[config.mk]
export PLATFORM = asap7
export DESIGN_NAME = tribus_arbiter
export DESIGN_NICKNAME = d
export VERILOG_FILES = /design/src/rtl/tribus_arbiter.sv
export SDC_FILE = /design/constraint.sdc
export NUM_CORES = 1
export LEC_CHECK = 0
export BUFFER_PORTS_ARGS = -buffer_cell BUFx2_ASAP7_75t_R
export CAP_MARGIN = 20
export CORE_MARGIN = 1
export CORE_UTILIZATION = 42
export CORNER = BC
export DETAILED_ROUTE_END_ITERATION = 12
export HOLD_SLACK_MARGIN = 12.0
export PLACE_DENSITY = 0.8
export REMOVE_ABC_BUFFERS = 1
export SETUP_SLACK_MARGIN = 30.0
export SKIP_CTS_REPAIR_TIMING = 1
export SLEW_MARGIN = 0
export SYNTH_ARGS = -nofsm -noshare
export SYNTH_HDL_FRONTEND = slang
export SYNTH_SLANG_ARGS = --single-unit
[constraint.sdc]
# times in ps, capacitances in fF
create_clock -name clk -period 555 [get_ports clk]
set_input_delay 83.25 -clock clk [delete_from_list [all_inputs] [get_ports clk]]
set_output_delay 83.25 -clock clk [all_outputs]
set_load 0.5 [all_outputs]
[src/rtl/tribus_arbiter.sv]
// tribus_arbiter: round-robin owner sequencer for a shared tri-state bus.
// Produces one-hot bufif1 enables with an all-off turnaround between owners
// and a bounded hold time per grant.
// Optional bus keeper: define TRIBUS_KEEPER_EN to drive the last owned value
// onto the bus while nobody owns it; otherwise the bus relies on an external pull.
module tribus_arbiter #(
  parameter int N        = 4,
  parameter int W        = 8,
  parameter int HOLD_MAX = 8,
  parameter int TURN     = 1
) (
  input  logic                 clk,
  input  logic                 reset,
  input  logic [N-1:0]         req,
  input  logic [N-1:0]         done,
  input  logic [W-1:0]         bus_in,
  output logic [N-1:0]         grant,
  output logic [N-1:0]         oe,
  output logic [$clog2(N)-1:0] owner,
  output logic                 busy,
  output logic                 timeout,
  output logic                 keep_oe,
  output logic [W-1:0]         keep_val
);

  localparam int IW = $clog2(N);
  localparam int CW = $clog2(HOLD_MAX + 1);
  localparam int TW = $clog2(TURN + 1);

  typedef enum logic [1:0] {ST_IDLE, ST_GRANT, ST_TURN} state_t;

  state_t          state, state_d;
  logic [IW-1:0]   rr_ptr, rr_d;
  logic [CW-1:0]   hold_cnt, hold_d;
  logic [TW-1:0]   turn_cnt, turn_d;
  logic [N-1:0]    grant_d;
  logic [IW-1:0]   owner_d;
  logic            busy_d, timeout_d;
  logic [IW-1:0]   winner;
  logic            at_max, vol_rel;

  // First requester at or above the pointer, wrapping from N-1 back to 0.
  function automatic logic [IW-1:0] rr_pick(input logic [N-1:0] r, input logic [IW-1:0] p);
    logic [IW-1:0] w;
    logic          found;
    int            idx;
    w     = p;
    found = 1'b0;
    for (int i = 0; i < N; i++) begin
      idx = int'(p) + i;
      if (idx >= N) idx = idx - N;
      if (!found && r[IW'(idx)]) begin
        w     = IW'(idx);
        found = 1'b1;
      end
    end
    return w;
  endfunction

  assign winner  = rr_pick(req, rr_ptr);
  assign at_max  = (hold_cnt == CW'(HOLD_MAX));
  // A voluntary release (done or dropped request) outranks the hold limit.
  assign vol_rel = done[owner] | ~req[owner];
  assign oe      = grant;

  // Next-state and next-output decode; everything visible is registered below.
  always_comb begin
    state_d   = state;
    rr_d      = rr_ptr;
    hold_d    = hold_cnt;
    turn_d    = turn_cnt;
    grant_d   = grant;
    owner_d   = owner;
    busy_d    = busy;
    timeout_d = 1'b0;
    case (state)
      ST_IDLE: begin
        if (|req) begin
          state_d = ST_GRANT;
          grant_d = N'(1) << winner;
          owner_d = winner;
          busy_d  = 1'b1;
          hold_d  = CW'(1);
        end
      end
      ST_GRANT: begin
        if (vol_rel || at_max) begin
          state_d   = ST_TURN;
          grant_d   = '0;
          busy_d    = 1'b0;
          hold_d    = '0;
          turn_d    = TW'(1);
          rr_d      = (owner == IW'(N - 1)) ? '0 : owner + IW'(1);
          timeout_d = at_max & ~vol_rel;
        end else begin
          hold_d = hold_cnt + CW'(1);
        end
      end
      ST_TURN: begin
        if (turn_cnt == TW'(TURN)) begin
          state_d = ST_IDLE;
          turn_d  = '0;
        end else begin
          turn_d = turn_cnt + TW'(1);
        end
      end
      default: begin
        state_d = ST_IDLE;
        grant_d = '0;
        busy_d  = 1'b0;
      end
    endcase
  end

  // State and registered outputs; reset drops all enables immediately.
  always_ff @(posedge clk or posedge reset) begin
    if (reset) begin
      state    <= ST_IDLE;
      rr_ptr   <= '0;
      hold_cnt <= '0;
      turn_cnt <= '0;
      grant    <= '0;
      owner    <= '0;
      busy     <= 1'b0;
      timeout  <= 1'b0;
    end else begin
      state    <= state_d;
      rr_ptr   <= rr_d;
      hold_cnt <= hold_d;
      turn_cnt <= turn_d;
      grant    <= grant_d;
      owner    <= owner_d;
      busy     <= busy_d;
      timeout  <= timeout_d;
    end
  end

`ifdef TRIBUS_KEEPER_EN
  // Keeper samples the bus while owned and drives it whenever no owner does.
  always_ff @(posedge clk or posedge reset) begin
    if (reset) begin
      keep_oe  <= 1'b1;
      keep_val <= '0;
    end else begin
      keep_oe <= (state_d != ST_GRANT);
      if (state == ST_GRANT) keep_val <= bus_in;
    end
  end
`else
  logic unused_bus;
  assign unused_bus = ^bus_in;
  assign keep_oe    = 1'b0;
  assign keep_val   = '0;
`endif

endmodule

# Yosys cells after proc, flatten, opt, wreduce, memory -nomap -nowiden

Cells that the tools add are included.

Register bits: 17
Latch bits: 0
Memory bits (writable): 0
Bits in read-only memories: 0
Bits of input ports: 18
Output and inout port bits: 21
Logic and storage cells: 103
Memories kept: 0

Add/subtract/negate cells: 10
$mul: 0
Divide/modulo/power cells: 0
$lt $le $gt $ge: 9
Equal/unequal tests: 7
Shift-type cells: 1
Multiplexer cells: 46
Bitwise operators: 5
Reductions and logical operators: 17

Operators with widths:

| cell                                                        | count |
|---|---|
| 2-to-1 mux 2 bit                                            | 12 |
| 2-to-1 mux 1 bit                                            | 19 |
| less-than comparator 2 x 4 -> 1 bit (second input constant) | 4 |
| 2-to-1 mux 4 bit                                            | 4 |
| binary-select mux 1 bit (select 2 bit)                      | 6 |
| one-hot mux 4 bit (3 select lines)                          | 1 |
| >= comparator 3 bit (second input constant)                 | 3 |
| one-hot mux 4 bit (2 select lines)                          | 1 |
| AND reduction 2 bit                                         | 4 |
| subtractor 2 x 1 -> 2 bit (second input constant)           | 4 |
| adder 2 x 2 -> 3 bit (second input constant)                | 2 |
| inequality test 2 bit (second input constant)               | 3 |
| one-hot mux 2 bit (3 select lines)                          | 1 |
| AND reduction 3 bit                                         | 2 |
| adder 4 x 1 -> 4 bit (second input constant)                | 1 |
| == test 2 bit (second input constant)                       | 2 |
| == test 4 bit (second input constant)                       | 1 |
| nonzero test 2 bit                                          | 2 |
| OR reduction 4 bit                                          | 1 |
| left shift 1 x 2 -> 4 bit (first input constant)            | 1 |
| adder 2 x 1 -> 3 bit (second input constant)                | 1 |
| >= comparator 2 x 3 -> 1 bit (second input constant)        | 1 |
| logical AND 1 bit                                           | 3 |
| logical NOT 1 bit                                           | 3 |
| other kinds (11)                                            | 13 |

# Longest topological paths before layout

Gate-level depths: netlist of the first run.

Depth after elaboration: 18
Depth in mapped cells: 6
Mapped depth without buffers: 5

# Worst setup path before layout of the first run

No wires, ideal clock.

Kind: input to register
Start point: in req[2]
End point: reg grant[1]
Library setup time: 15.6 ps
Data arrival time: 196.4 ps
Required time: 539.4 ps
Setup slack: 343.0 ps
Cell stages on the path: 6
Path buffers: 1
Path through: BUFx3 > OR4x1 > AND3x1 > INVx1 > OR2x2 > OAI22x1

Longest elaborated chain between the ends: 16
Elaborated cells on any way between the ends: 37
Classes of those cells: 2 x eq/ne; 1 x shift; 23 x mux; 2 x bitwise; 9 x reduce/logical

Ends and longest elaborated chain:

| what                                                | line | source |
|---|---|---|
| start: declaration                                  | 14   | `input logic [N-1:0] req,` |
| binary-select mux 1 bit (select 2 bit)              | 52   | `if (!found && r[IW'(idx)]) begin` |
| 2-to-1 mux 1 bit (not written as such) (2 in a row) | 52   |  |
| 2-to-1 mux 1 bit                                    | 52   |  |
| logical NOT 1 bit                                   | 52   |  |
| logical AND 1 bit                                   | 52   |  |
| 2-to-1 mux 1 bit                                    | 52   |  |
| logical NOT 1 bit                                   | 52   |  |
| logical AND 1 bit                                   | 52   |  |
| 2-to-1 mux 1 bit                                    | 52   |  |
| logical NOT 1 bit                                   | 52   |  |
| logical AND 1 bit                                   | 52   |  |
| 2-to-1 mux 2 bit                                    | 52   |  |
| left shift 1 x 2 -> 4 bit                           | 80   | `grant_d = N'(1) << winner;` |
| 2-to-1 mux 4 bit                                    | 78   | `if (\|req) begin` |
| one-hot mux 4 bit (3 select lines)                  | 76   | `case (state)` |
| end signal: assignment                              | 131  | `grant <= grant_d;` |
| end: declaration                                    | 17   | `output logic [N-1:0] grant,` |

Several ways; a longest one is shown, not always the timed one. The select of a mux whose other input is x is not followed.
A chain may end at the register's enable or synchronous reset.

# Worst setup path after layout of the first run

Start point: reg owner[0]
End point: out owner[0]

RTL lines:

| what                     | line | source |
|---|---|---|
| start: declaration       | 19   | `output logic [$clog2(N)-1:0] owner,` |
| start signal: assignment | 132  | `owner <= owner_d;` |

No word-level cell between the ends.

==> results of run 1 <==
==> worst max-delay path, cell delays in order (launching register included) <==
cell and delay, ps:
DFFASRHQNx1_ASAP7_75t_R 68, INVx5_ASAP7_75t_R 11, BUFx2_ASAP7_75t_R 14
==> layer usage <==
metal  track usage (%)  share of wire, %  up-vias
M5                1.68               4.5        0
M3                10.8                50       65
M2                10.3                34      587
M1                   -                 -      444
M7                   0                 0        -
M4                2.64                11       17
M6                   0                 0        0
==> synthesized netlist by cell type (3+ instances only) <==
| cell | count | share of area, % |
|---|---|---|
| AND2x2_ASAP7_75t_R | 5 | 2.7 |
| AO21x1_ASAP7_75t_R | 6 | 3.2 |
| AO22x1_ASAP7_75t_R | 3 | 2.4 |
| AOI21x1_ASAP7_75t_R | 5 | 3.6 |
| BUFx2_ASAP7_75t_R | 15 | 6.8 |
| DFFASRHQNx1_ASAP7_75t_R | 17 | 40 |
| INVx1_ASAP7_75t_R | 20 | 5.4 |
| NAND2x1_ASAP7_75t_R | 8 | 4.3 |
| NOR2x1_ASAP7_75t_R | 4 | 2.2 |
| OA211x2_ASAP7_75t_R | 4 | 2.9 |
| OAI21x1_ASAP7_75t_R | 4 | 2.9 |
| OAI22x1_ASAP7_75t_R | 4 | 3.6 |
| OR2x2_ASAP7_75t_R | 3 | 1.6 |
==> area by class of cell <==
class                           instances  area share (%)
Tie cell                               26            5.93
Sequential cell                        17            33.6
Tap cell                               44            6.69
Multi-Input combinational cell         67            38.0
Timing Repair Buffer                   21            7.98
Clock buffer                            4            2.36
Inverter                               22            5.40
==> flip-flops by register name, indices dropped and copies added, names as in the netlist <==
name	flops
busy	1
grant	4
hold_cnt	4
owner	2
rr_ptr	2
state	2
timeout	1
turn_cnt	1
==> per-stage QoR <==
stage / setup slack [ps] / cell area [sq um]
2_1_floorplan: 350 / 15.9
3_3_place_gp: 327 / 18.7
3_5_place_dp: 325 / 18.7
4_1_cts: 345 / 19.2
5_1_grt: 342 / 19.2
6_report: 345 / 19.2
==> placed cells by master, fill, tap and decap left out, drive strengths merged <==
cell type  instances
TIEHI             17
AO221              1
OAI22              4
OR2                3
OR4                2
XOR2               2
AND5               2
NOR2               4
NAND2              8
AND2               5
AOI211             2
AO222              1
AOI21              5
OA211              4
DFFASRHQN         17
OA21               2
BUF               25
OR3                2
TIELO              9
AO21               7
INV               22
AND4               4
AND3               2
AO22               3
OAI21              4
==> worst max path at each step <==
stage                   to  slack (ps)  cells past startpoint
6_report          owner[0]         345                      2
2_1_floorplan      timeout         350                      5
3_5_place_dp   hold_cnt[0]         325                      5
5_1_grt           owner[0]         342                      2
3_3_place_gp   hold_cnt[0]         327                      5
4_1_cts           owner[0]         345                      2
==> report_power, final <==
group | total [W] | internal (W) | switching (W)
Combinational | 0.000121 | 0.0000583 | 0.0000626
Clock | 0.0000338 | 0.0000194 | 0.0000143
Sequential | 0.0000925 | 0.0000662 | 0.0000263
==> cells by family after synthesis <==
group           Yosys count  synth area share, %
simple gates             32                 18.4
compound gates           33                 24.7
other cells               2                0.541
flops                    17                 39.8
buf+inv                  39                 14.6
xor+xnor                  2                 1.98
==> impl.org, run 1 <==
** Run status
- The flow ran to the end, and the final reports show no timing, DRC or antenna violations.

** Layout
- The count of cells in the finished layout, fillers not included, comes to 201.
- Fraction of final layout cells sized beyond drive strength 1 :: 29.9%
- Registers take 6.44 sq um.
- In the final layout, the multi-input gates occupy 7.29 sq um.
- Area Overhead vs Synth :: 18.5%
- For this run, the post-layout net count is 176.
- Final-layout fill cell count :: 188
- Antenna diode instance count :: 0
- Final standard cell utilization of the core :: 52.4%

** Critical path
- Critical register-to-register path startpoint :: owner[0]
- Setup crit start :: owner[0]
- Of all nets on the critical path, the largest fanout is 6.
- Register-to-Register Setup Slack :: 352 ps
- At the worst endpoint, the required time is 472 ps.
- Data arrives at the worst endpoint at 127 ps.
- Type of the worst setup path :: flip-flop to output pin
- The endpoint identified for the worst register-to-register timing path is hold_cnt[0].
- The worst setup path is captured at an output pin.
- The worst setup path is launched from a flip-flop.
- Number of cells on the worst reg-to-reg path :: 5

** GRT
- For this run, the total global-route usage over all layers was measured as 5.20%.
- First-pass GRT wire length :: 459 microns
- The via count of the first global-routing pass is 1107.
- Entering global routing, the biggest net connects 18 pins.
- Total congestion overflow after global routing :: 0

** STA
- Setup repair after global routing missed its margin :: no
- Worst rel slew slack :: 68.1%
- On the final layout, the worst hold slack is 38.7 ps.
- Adding up every negative setup slack in the final design gives 0 ps.
- Final period util :: 37.9%
- Setup violations remaining at the end of the flow were counted as 0.
- Final worst clock skew :: 3.17 ps
- Maximum clock rate :: 4.75 GHz
- The final-report hold violation count came to 0.
- Actual slew at the worst max-slew pin :: 102 ps
- The smallest clock period supported by the final layout is computed as 210 ps.
- The final-report max-slew violation count was 0.

** Worst hold path
- HP Start :: busy
- The path with the worst hold slack has its endpoint at busy.
- Hold Crit Class :: flip-flop to flip-flop
- Along the worst hold path, the cell count comes to 1.

** Drt
- Routed wirelength normalized by instance count :: 1.33 microns
- The detailed router put a total of 92 microns of wire on M2.
- The count of nets left with antenna violations once routing finished came out at 0.
- For this block, the initial DRC count from the detailed router was 15.
- Wire segments on M4 add up to 29 microns in the final route.
- DRC :: 0
- Total routed wirelength :: 267 microns
- M3 wire length :: 133 microns
- The first detailed-routing pass ran for 2 iterations.
- Via count normalized by instance count :: 5.54
- Vias :: 1113

** Clock tree
- H-tree lvl count :: 1
- CTS root buf :: BUFx2_ASAP7_75t_R
- The clock reaches the later pin of the worst-skew pair after 33 ps.
- Clk slew on worst S/H paths :: 22 ps
- TritonCTS clock tree :: built
- Buffers inserted during clock tree synthesis total 3.
- The clock passes through at most 2 buffers.
- The clock net in this run drives a total of 17 sinks.

** Synthesis
- Synth Area per Inst :: 0.129 sq um
- After synthesis, flip-flops and latches occupy 39.8% of the total area.
- Area of the mapped netlist :: 16.2 sq um
- For this run, the number of Yosys warnings is 1.
- After synthesis, the share of flip-flops with an asynchronous set or reset is 100%.
- Library cells used by synthesis :: 31
- Post-synthesis cell count :: 125
- Synthesized flop and latch total :: 17
- For this run, the leading register cell type out of synthesis is DFFASRHQNx1_ASAP7_75t_R.

** Die
- Starting density of the core :: 44.3%
- Number of rows in the core area :: 22
- The floorplan step set the die width to 8.21 microns.
- The floorplan step set the die height to 8.21 microns.
- The floorplan step defined a die boundary enclosing 67.4 sq um.
- I/O pin count :: 39
- In this run the standard cell core region covers 36.6 sq um.

** Power
- IR analysis of the VDD net gives a maximum drop of 2.92 mV.
- Power density over cell area :: 12900 mW/mm^2
- Summing internal, switching and leakage power gives 0.000247 W.
- Leak Pwr :: 8.39 nW

** Place
- Placed cell count :: 197
- The wire-length estimate of the detail-placed layout is 227 microns.
- Gp weighted congestion :: 0.471
- Input/output buffers :: 21

** Job
- Number of violations of the max-capacitance limit :: 0
Power figures use the tool's default switching activity.
==> run 2, diff against run 1 <==
- PLACE_DENSITY: 0.8 -> 0.83
- clock period: 555 -> 190 ps (I/O delays scaled with it)
==> impl.org, run 2 (same netlist as run 1, synthesis figures left out) <==
** Clock tree
- In this run the number of H-tree levels came out at 1.
- After clock tree synthesis, the clock-pin slew on the worst setup and hold paths is 22 ps.
- Worst skew pair latency :: 33 ps
- The cell sitting at the root of the clock tree is a BUFx2_ASAP7_75t_R.
- TritonCTS clock tree :: built
- Counting every sink on the clock net gives 17.
- In this run, CTS created clock tree buffers numbering 3.
- Buffer depth of the longest clock path :: 2

** Drt
- Detailed routing placed a total of 33 microns of wire on M4.
- First DRT Iteration DRCs :: 35
- After detailed routing, the average wire length per cell comes to 1.40 microns.
- DRC :: 0
- Detailed routing inserted a total of 1240 vias.
- Antenna-violating nets left :: 0
- Total routed wirelength :: 295 microns
- In the final routing, the length of wire on M2 measures 99 microns.
- DR pass1 iterations :: 2
- In the routed layout, each cell is associated on average with a via count of 5.88.
- Summed over all nets, wire length on M3 after detailed routing comes to 147 microns.

** STA
- Final setup violating endpoints :: 0
- Based on the critical path, the design can be clocked at up to 5.41 GHz.
- Dividing the final minimum period by the clock period gives 97.3%.
- Across all hold checks on the routed design, the worst slack comes to 16.4 ps.
- The final-report hold violation count came to 0.
- Setup repair after global routing missed its margin :: yes
- Setup tns final :: 0 ps
- At the pin with the least slew margin, the transition time is 104 ps.
- Across the routed clock network, the largest skew measured is 2.34 ps.
- After layout, the worst setup slack is 5.17 ps.
- Final slew viol count :: 0
- For the finished layout, the period the worst path requires is 185 ps.
- Worst rel slew slack :: 67.6%

** Die
- The floorplan step defined a die boundary enclosing 67.4 sq um.
- Die Wd :: 8.21 microns
- Number of rows in the core area :: 22
- Starting density of the core :: 44.3%
- I/O pin count :: 39
- Core box area :: 36.6 sq um
- The die is 8.21 microns tall.

** Place
- Routability-driven placement finished with a final weighted congestion of 0.495.
- The count of buffers added on input and output ports is 21.
- Before CTS, the worst setup slack after placement is 5.85 ps.
- Once detailed placement completed, the half-perimeter wirelength came to 239 microns.

** Layout
- Commonest cells after routing, fill and taps aside :: 25 x BUFx2_ASAP7_75t_R, 20 x INVx1_ASAP7_75t_R, 17 x DFFASRHQNx1_ASAP7_75t_R, 17 x TIEHIx1_ASAP7_75t_R, 10 x BUFx3_ASAP7_75t_R
- Of the cells placed in the final design, the portion with a size suffix greater than 1 is 34.7%.
- In the final layout, the registers with the most flip-flops are grant x4, hold_cnt x4.
- At the end of the flow, the number of nets in the layout was 186.
- Final standard cell utilization of the core :: 54.4%
- Antenna diode instance count :: 0
- The library cell used most frequently in the layout, excluding fill and tap cells, is BUFx2_ASAP7_75t_R.
- Area Overhead vs Synth :: 23.0%

** Run status
- Run status :: finished, final reports clean

** Critical path
- Type of the worst setup path :: flip-flop to flip-flop
- Walking the worst path, the cells encountered are AND4x2 -> OR4x2 -> AO21x2 -> OA211x2.
- Standard cell with the maximum stage delay on the critical path :: DFFASRHQNx1_ASAP7_75t_R
- The worst setup path is launched from a flip-flop.
- Largest fanout on the critical path :: 8
- Data on the critical path arrives at its endpoint at 214 ps.
- On the critical path the largest part of the delay comes from flip-flops.
- Type of destination of the critical path :: flip-flop
- CP max stage delay :: 61 ps
- Buffering stage count on the worst path with inverters included :: 0
- Data on the critical path is required at its endpoint by 220 ps.

** Power
- For this design the static power due to leakage is 8.99 nW.
- Power density over cell area :: 37600 mW/mm^2
- Maximum ir drop on the vdd rail :: 8.03 mV

** GRT
- Via count of the first global-routing pass :: 1172
- Global routing consumed, over all layers together, 5.61% of the routing resources.
- The total overflow left after global routing is 0.
- The first global-routing pass estimated 482 microns of wire.
- Entering global routing, the biggest net connects 18 pins.

** Worst hold path
- Hold Crit Class :: input port to async pin

** Job
- Max-cap violations in this run came to 0.
run 2: worst reg2reg max path, stage delays in order, from the launching register on:
cell and delay (ps):
DFFASRHQNx1_ASAP7_75t_R 61, AND4x2_ASAP7_75t_R 21, OR4x2_ASAP7_75t_R 40, AO21x2_ASAP7_75t_R 30, OA211x2_ASAP7_75t_R 30
run 2: final cells by class:
cell class,instances,area (sq um)
clock buffer,4,0.292
multi-input combinational,67,7.30
fill,206,16.7
sequential,17,6.44
tap,44,1.28
tie,26,1.14
timing repair buffer,31,2.41
inverter,22,1.04
run 2: per-stage QoR:
stage | area, sq um | instances | power [W]
floorplan | 15.9 | 132 | 0.000548
global placement | 19.3 | 204 | 0.000655
detailed placement | 19.3 | 204 | 0.000665
CTS | 19.6 | 208 | 0.000734
global route | 19.9 | 211 | 0.000779
finish | 19.9 | 211 | 0.000749
run 2: layer usage:
metal | GRT usage, % | share of wire, % | up-vias
M2 | 10.3 | 34 | 678
M7 | 0 | 0 | -
M4 | 2.70 | 11 | 18
M1 | - | - | 464
M5 | 3.09 | 5.1 | 0
M3 | 11.5 | 50 | 80
M6 | 0 | 0 | 0
run 2: path summary, 6_finish.rpt:
| kind | slack, ps | to | startpoint | cells past startpoint |
|---|---|---|---|---|
| worst max-delay path | 5 | hold_cnt[0] | owner[0] | 4 |
| worst max register to register | 5 | hold_cnt[0] | owner[0] | 4 |
| worst min-delay path | 16 | grant[3] | reset | 2 |
| worst min register to register | 39 | busy | busy | 1 |
| max in group asynchronous | 156 | state[1] | reset | 2 |
| min in group clk | 26 | grant[1] | req[3] | 4 |
run 2: power breakdown:
part / switching [W] / internal (W)
registers: 0.0000558 / 0.000193
logic: 0.000217 / 0.000213
clock network: 0.0000422 / 0.0000281
==> run 3, diff against run 2 <==
- CORE_UTILIZATION: 42 -> 36
- PLACE_DENSITY: 0.83 -> unset
- PLACE_DENSITY_LB_ADDON: unset -> 0.15
==> impl.org, run 3 (same netlist as run 1, synthesis figures left out) <==
** GRT
- The first global-routing pass estimated 487 microns of wire.
- Entering global routing, the biggest net connects 18 pins.
- Global routing finished with a remaining overflow of 0.
- Via count of the first global-routing pass :: 1131
- Total track usage :: 4.90%

** Critical path
- Sort of element at the start of the critical path :: flip-flop
- Largest fanout on the critical path :: 8
- Critical register-to-register path startpoint :: owner[1]
- STA classifies the critical path endpoint as a flip-flop.
- For flop-to-flop paths, the worst setup slack is 6 ps.
- Required time worst endpoint :: 218 ps
- Type of the worst setup path :: flip-flop to flip-flop
- The endpoint identified for the worst register-to-register timing path is hold_cnt[0].
- Data arrives at the worst endpoint at 212 ps.
- Number of cells on the worst reg-to-reg path :: 5

** Clock tree
- In this run the number of H-tree levels came out at 1.
- TritonCTS clock tree :: built
- Number of buffers created by CTS :: 3
- Buffer depth of the longest clock path :: 2
- Clk slew on worst S/H paths :: 21 ps
- Clock latency on the worst-skew pair, taken at its later pin, is 32 ps.
- CTS root buf :: BUFx2_ASAP7_75t_R
- CTS sink cnt :: 17

** Die
- Die outline height :: 8.70 microns
- Number of rows in the core area :: 24
- Core box area :: 43.0 sq um
- I/O pin count :: 39
- Die Wd :: 8.70 microns
- Die ar. :: 75.8 sq um
- The initial utilization of the core area, before any placement, comes to 37.6%.

** STA
- Final setup violating endpoints :: 0
- Headroom to the max-slew limit came out at 67.7%.
- Final Hold Violating Endpoints :: 0
- Actual slew at the worst max-slew pin :: 103 ps
- In the finished design, the share of the clock period the worst path needs comes to 96.6%.
- Setup repair after global routing missed its margin :: yes
- Shortest period the worst path allows :: 184 ps
- Across the routed clock network, the largest skew measured is 2.19 ps.
- Final slew viol count :: 0
- Setup tns final :: 0 ps
- Maximum clock rate :: 5.45 GHz

** Drt
- Vias :: 1177
- For this run, the detailed router's first-pass iteration total came to 2.
- Via count normalized by instance count :: 5.42
- Wires add up to 295 microns.
- First DRT Iteration DRCs :: 18
- M4 routed WL :: 28 microns
- In the detailed route, the total length drawn on M3 is 141 microns.
- DRC :: 0
- Routed wirelength normalized by instance count :: 1.36 microns
- In this run the remaining antenna-violating nets after routing total 0.
- M2 WL :: 111 microns

** Layout
- In the final layout, the registers with the most flip-flops are grant x4, hold_cnt x4.
- Final standard cell utilization of the core :: 46.9%
- The area growth from synthesis to layout is 24.8%.
- In the final layout, the share of cells above drive strength 1 is 35.5%.
- Final-layout fill cell count :: 237
- 0 antenna diodes ended up in the layout.
- Commonest cells after routing, fill and taps aside :: 25 x BUFx2_ASAP7_75t_R, 20 x INVx1_ASAP7_75t_R, 17 x DFFASRHQNx1_ASAP7_75t_R, 17 x TIEHIx1_ASAP7_75t_R, 12 x BUFx3_ASAP7_75t_R
- After the last flow step, the layout net total stands at 188.
- Commonest non-fill, non-tap cell in the layout :: BUFx2_ASAP7_75t_R

** Power
- Power density over cell area :: 37400 mW/mm^2
- Maximum ir drop on the vdd rail :: 6.47 mV
- For this design the static power due to leakage is 9.20 nW.

** Place
- Input/output buffers :: 21
- Gp weighted congestion :: 0.490
- Placed wire-length estimate after detailed placement :: 245 microns

** Run status
- Run status :: finished, final reports clean

** Job
- Number of violations of the max-capacitance limit :: 0

** Worst hold path
- The path class of the tightest hold or removal check is input port to async pin.
run 3: cell types whose count changed in the layout (fill, tap and decap cells not counted):
cell               change
BUFx3_ASAP7_75t_R      +2
run 3: critical path, cell delays in order (launching register included):
cell and delay (ps):
DFFASRHQNx1_ASAP7_75t_R 55, INVx2_ASAP7_75t_R 10, AND4x2_ASAP7_75t_R 14, OR4x2_ASAP7_75t_R 40
AO21x2_ASAP7_75t_R 29, OA211x2_ASAP7_75t_R 29
run 3: final cells by class:
class / instances / area, sq um / area share [%]
inverters: 22 / 1.04 / 5.13
flip-flops and latches: 17 / 6.44 / 31.9
multi-input cells: 67 / 7.30 / 36.2
well taps: 48 / 1.40 / 6.93
clock buffers: 4 / 0.292 / 1.44
repair buffers: 33 / 2.58 / 12.8
tie cells: 26 / 1.14 / 5.63
run 3: worst max-delay path by stage:
stage / start / endpoint / slack (ps)
6_report: owner[1] / hold_cnt[0] / 6
5_1_grt: owner[0] / hold_cnt[0] / 2
4_1_cts: owner[1] / hold_cnt[0] / 1
3_5_place_dp: owner[1] / hold_cnt[0] / 5
3_3_place_gp: owner[0] / hold_cnt[0] / 6
2_1_floorplan: owner[0] / timeout / 3
run 3: power by group:
part	switching, W	internal [W]	leakage (nW)
sequential	0.0000501	0.000193	1.90
clock	0.0000401	0.0000281	0.174
combinational	0.000223	0.000221	7.12
run 3: per-layer routing:
layer	global-route usage (%)	vias to the layer above	share of wire [%]
M7	0	-	0
M6	0	0	0
M5	2.09	0	4.1
M4	1.89	15	9.5
M3	9.62	54	48
M2	10.3	640	38
M1	-	468	-
run 3: through the flow:
step	instance area [sq um]	cells	setup WS, ps	power, W	hold WS, ps
floorplan	15.9	132	3.33	0.000548	37.0
global placement	19.6	210	5.93	0.000670	38.3
detailed placement	19.6	210	4.61	0.000675	38.5
CTS	19.9	214	1.07	0.000743	18.8
global route	20.2	217	2.00	0.000786	18.7
finish	20.2	217	6.39	0.000755	18.0
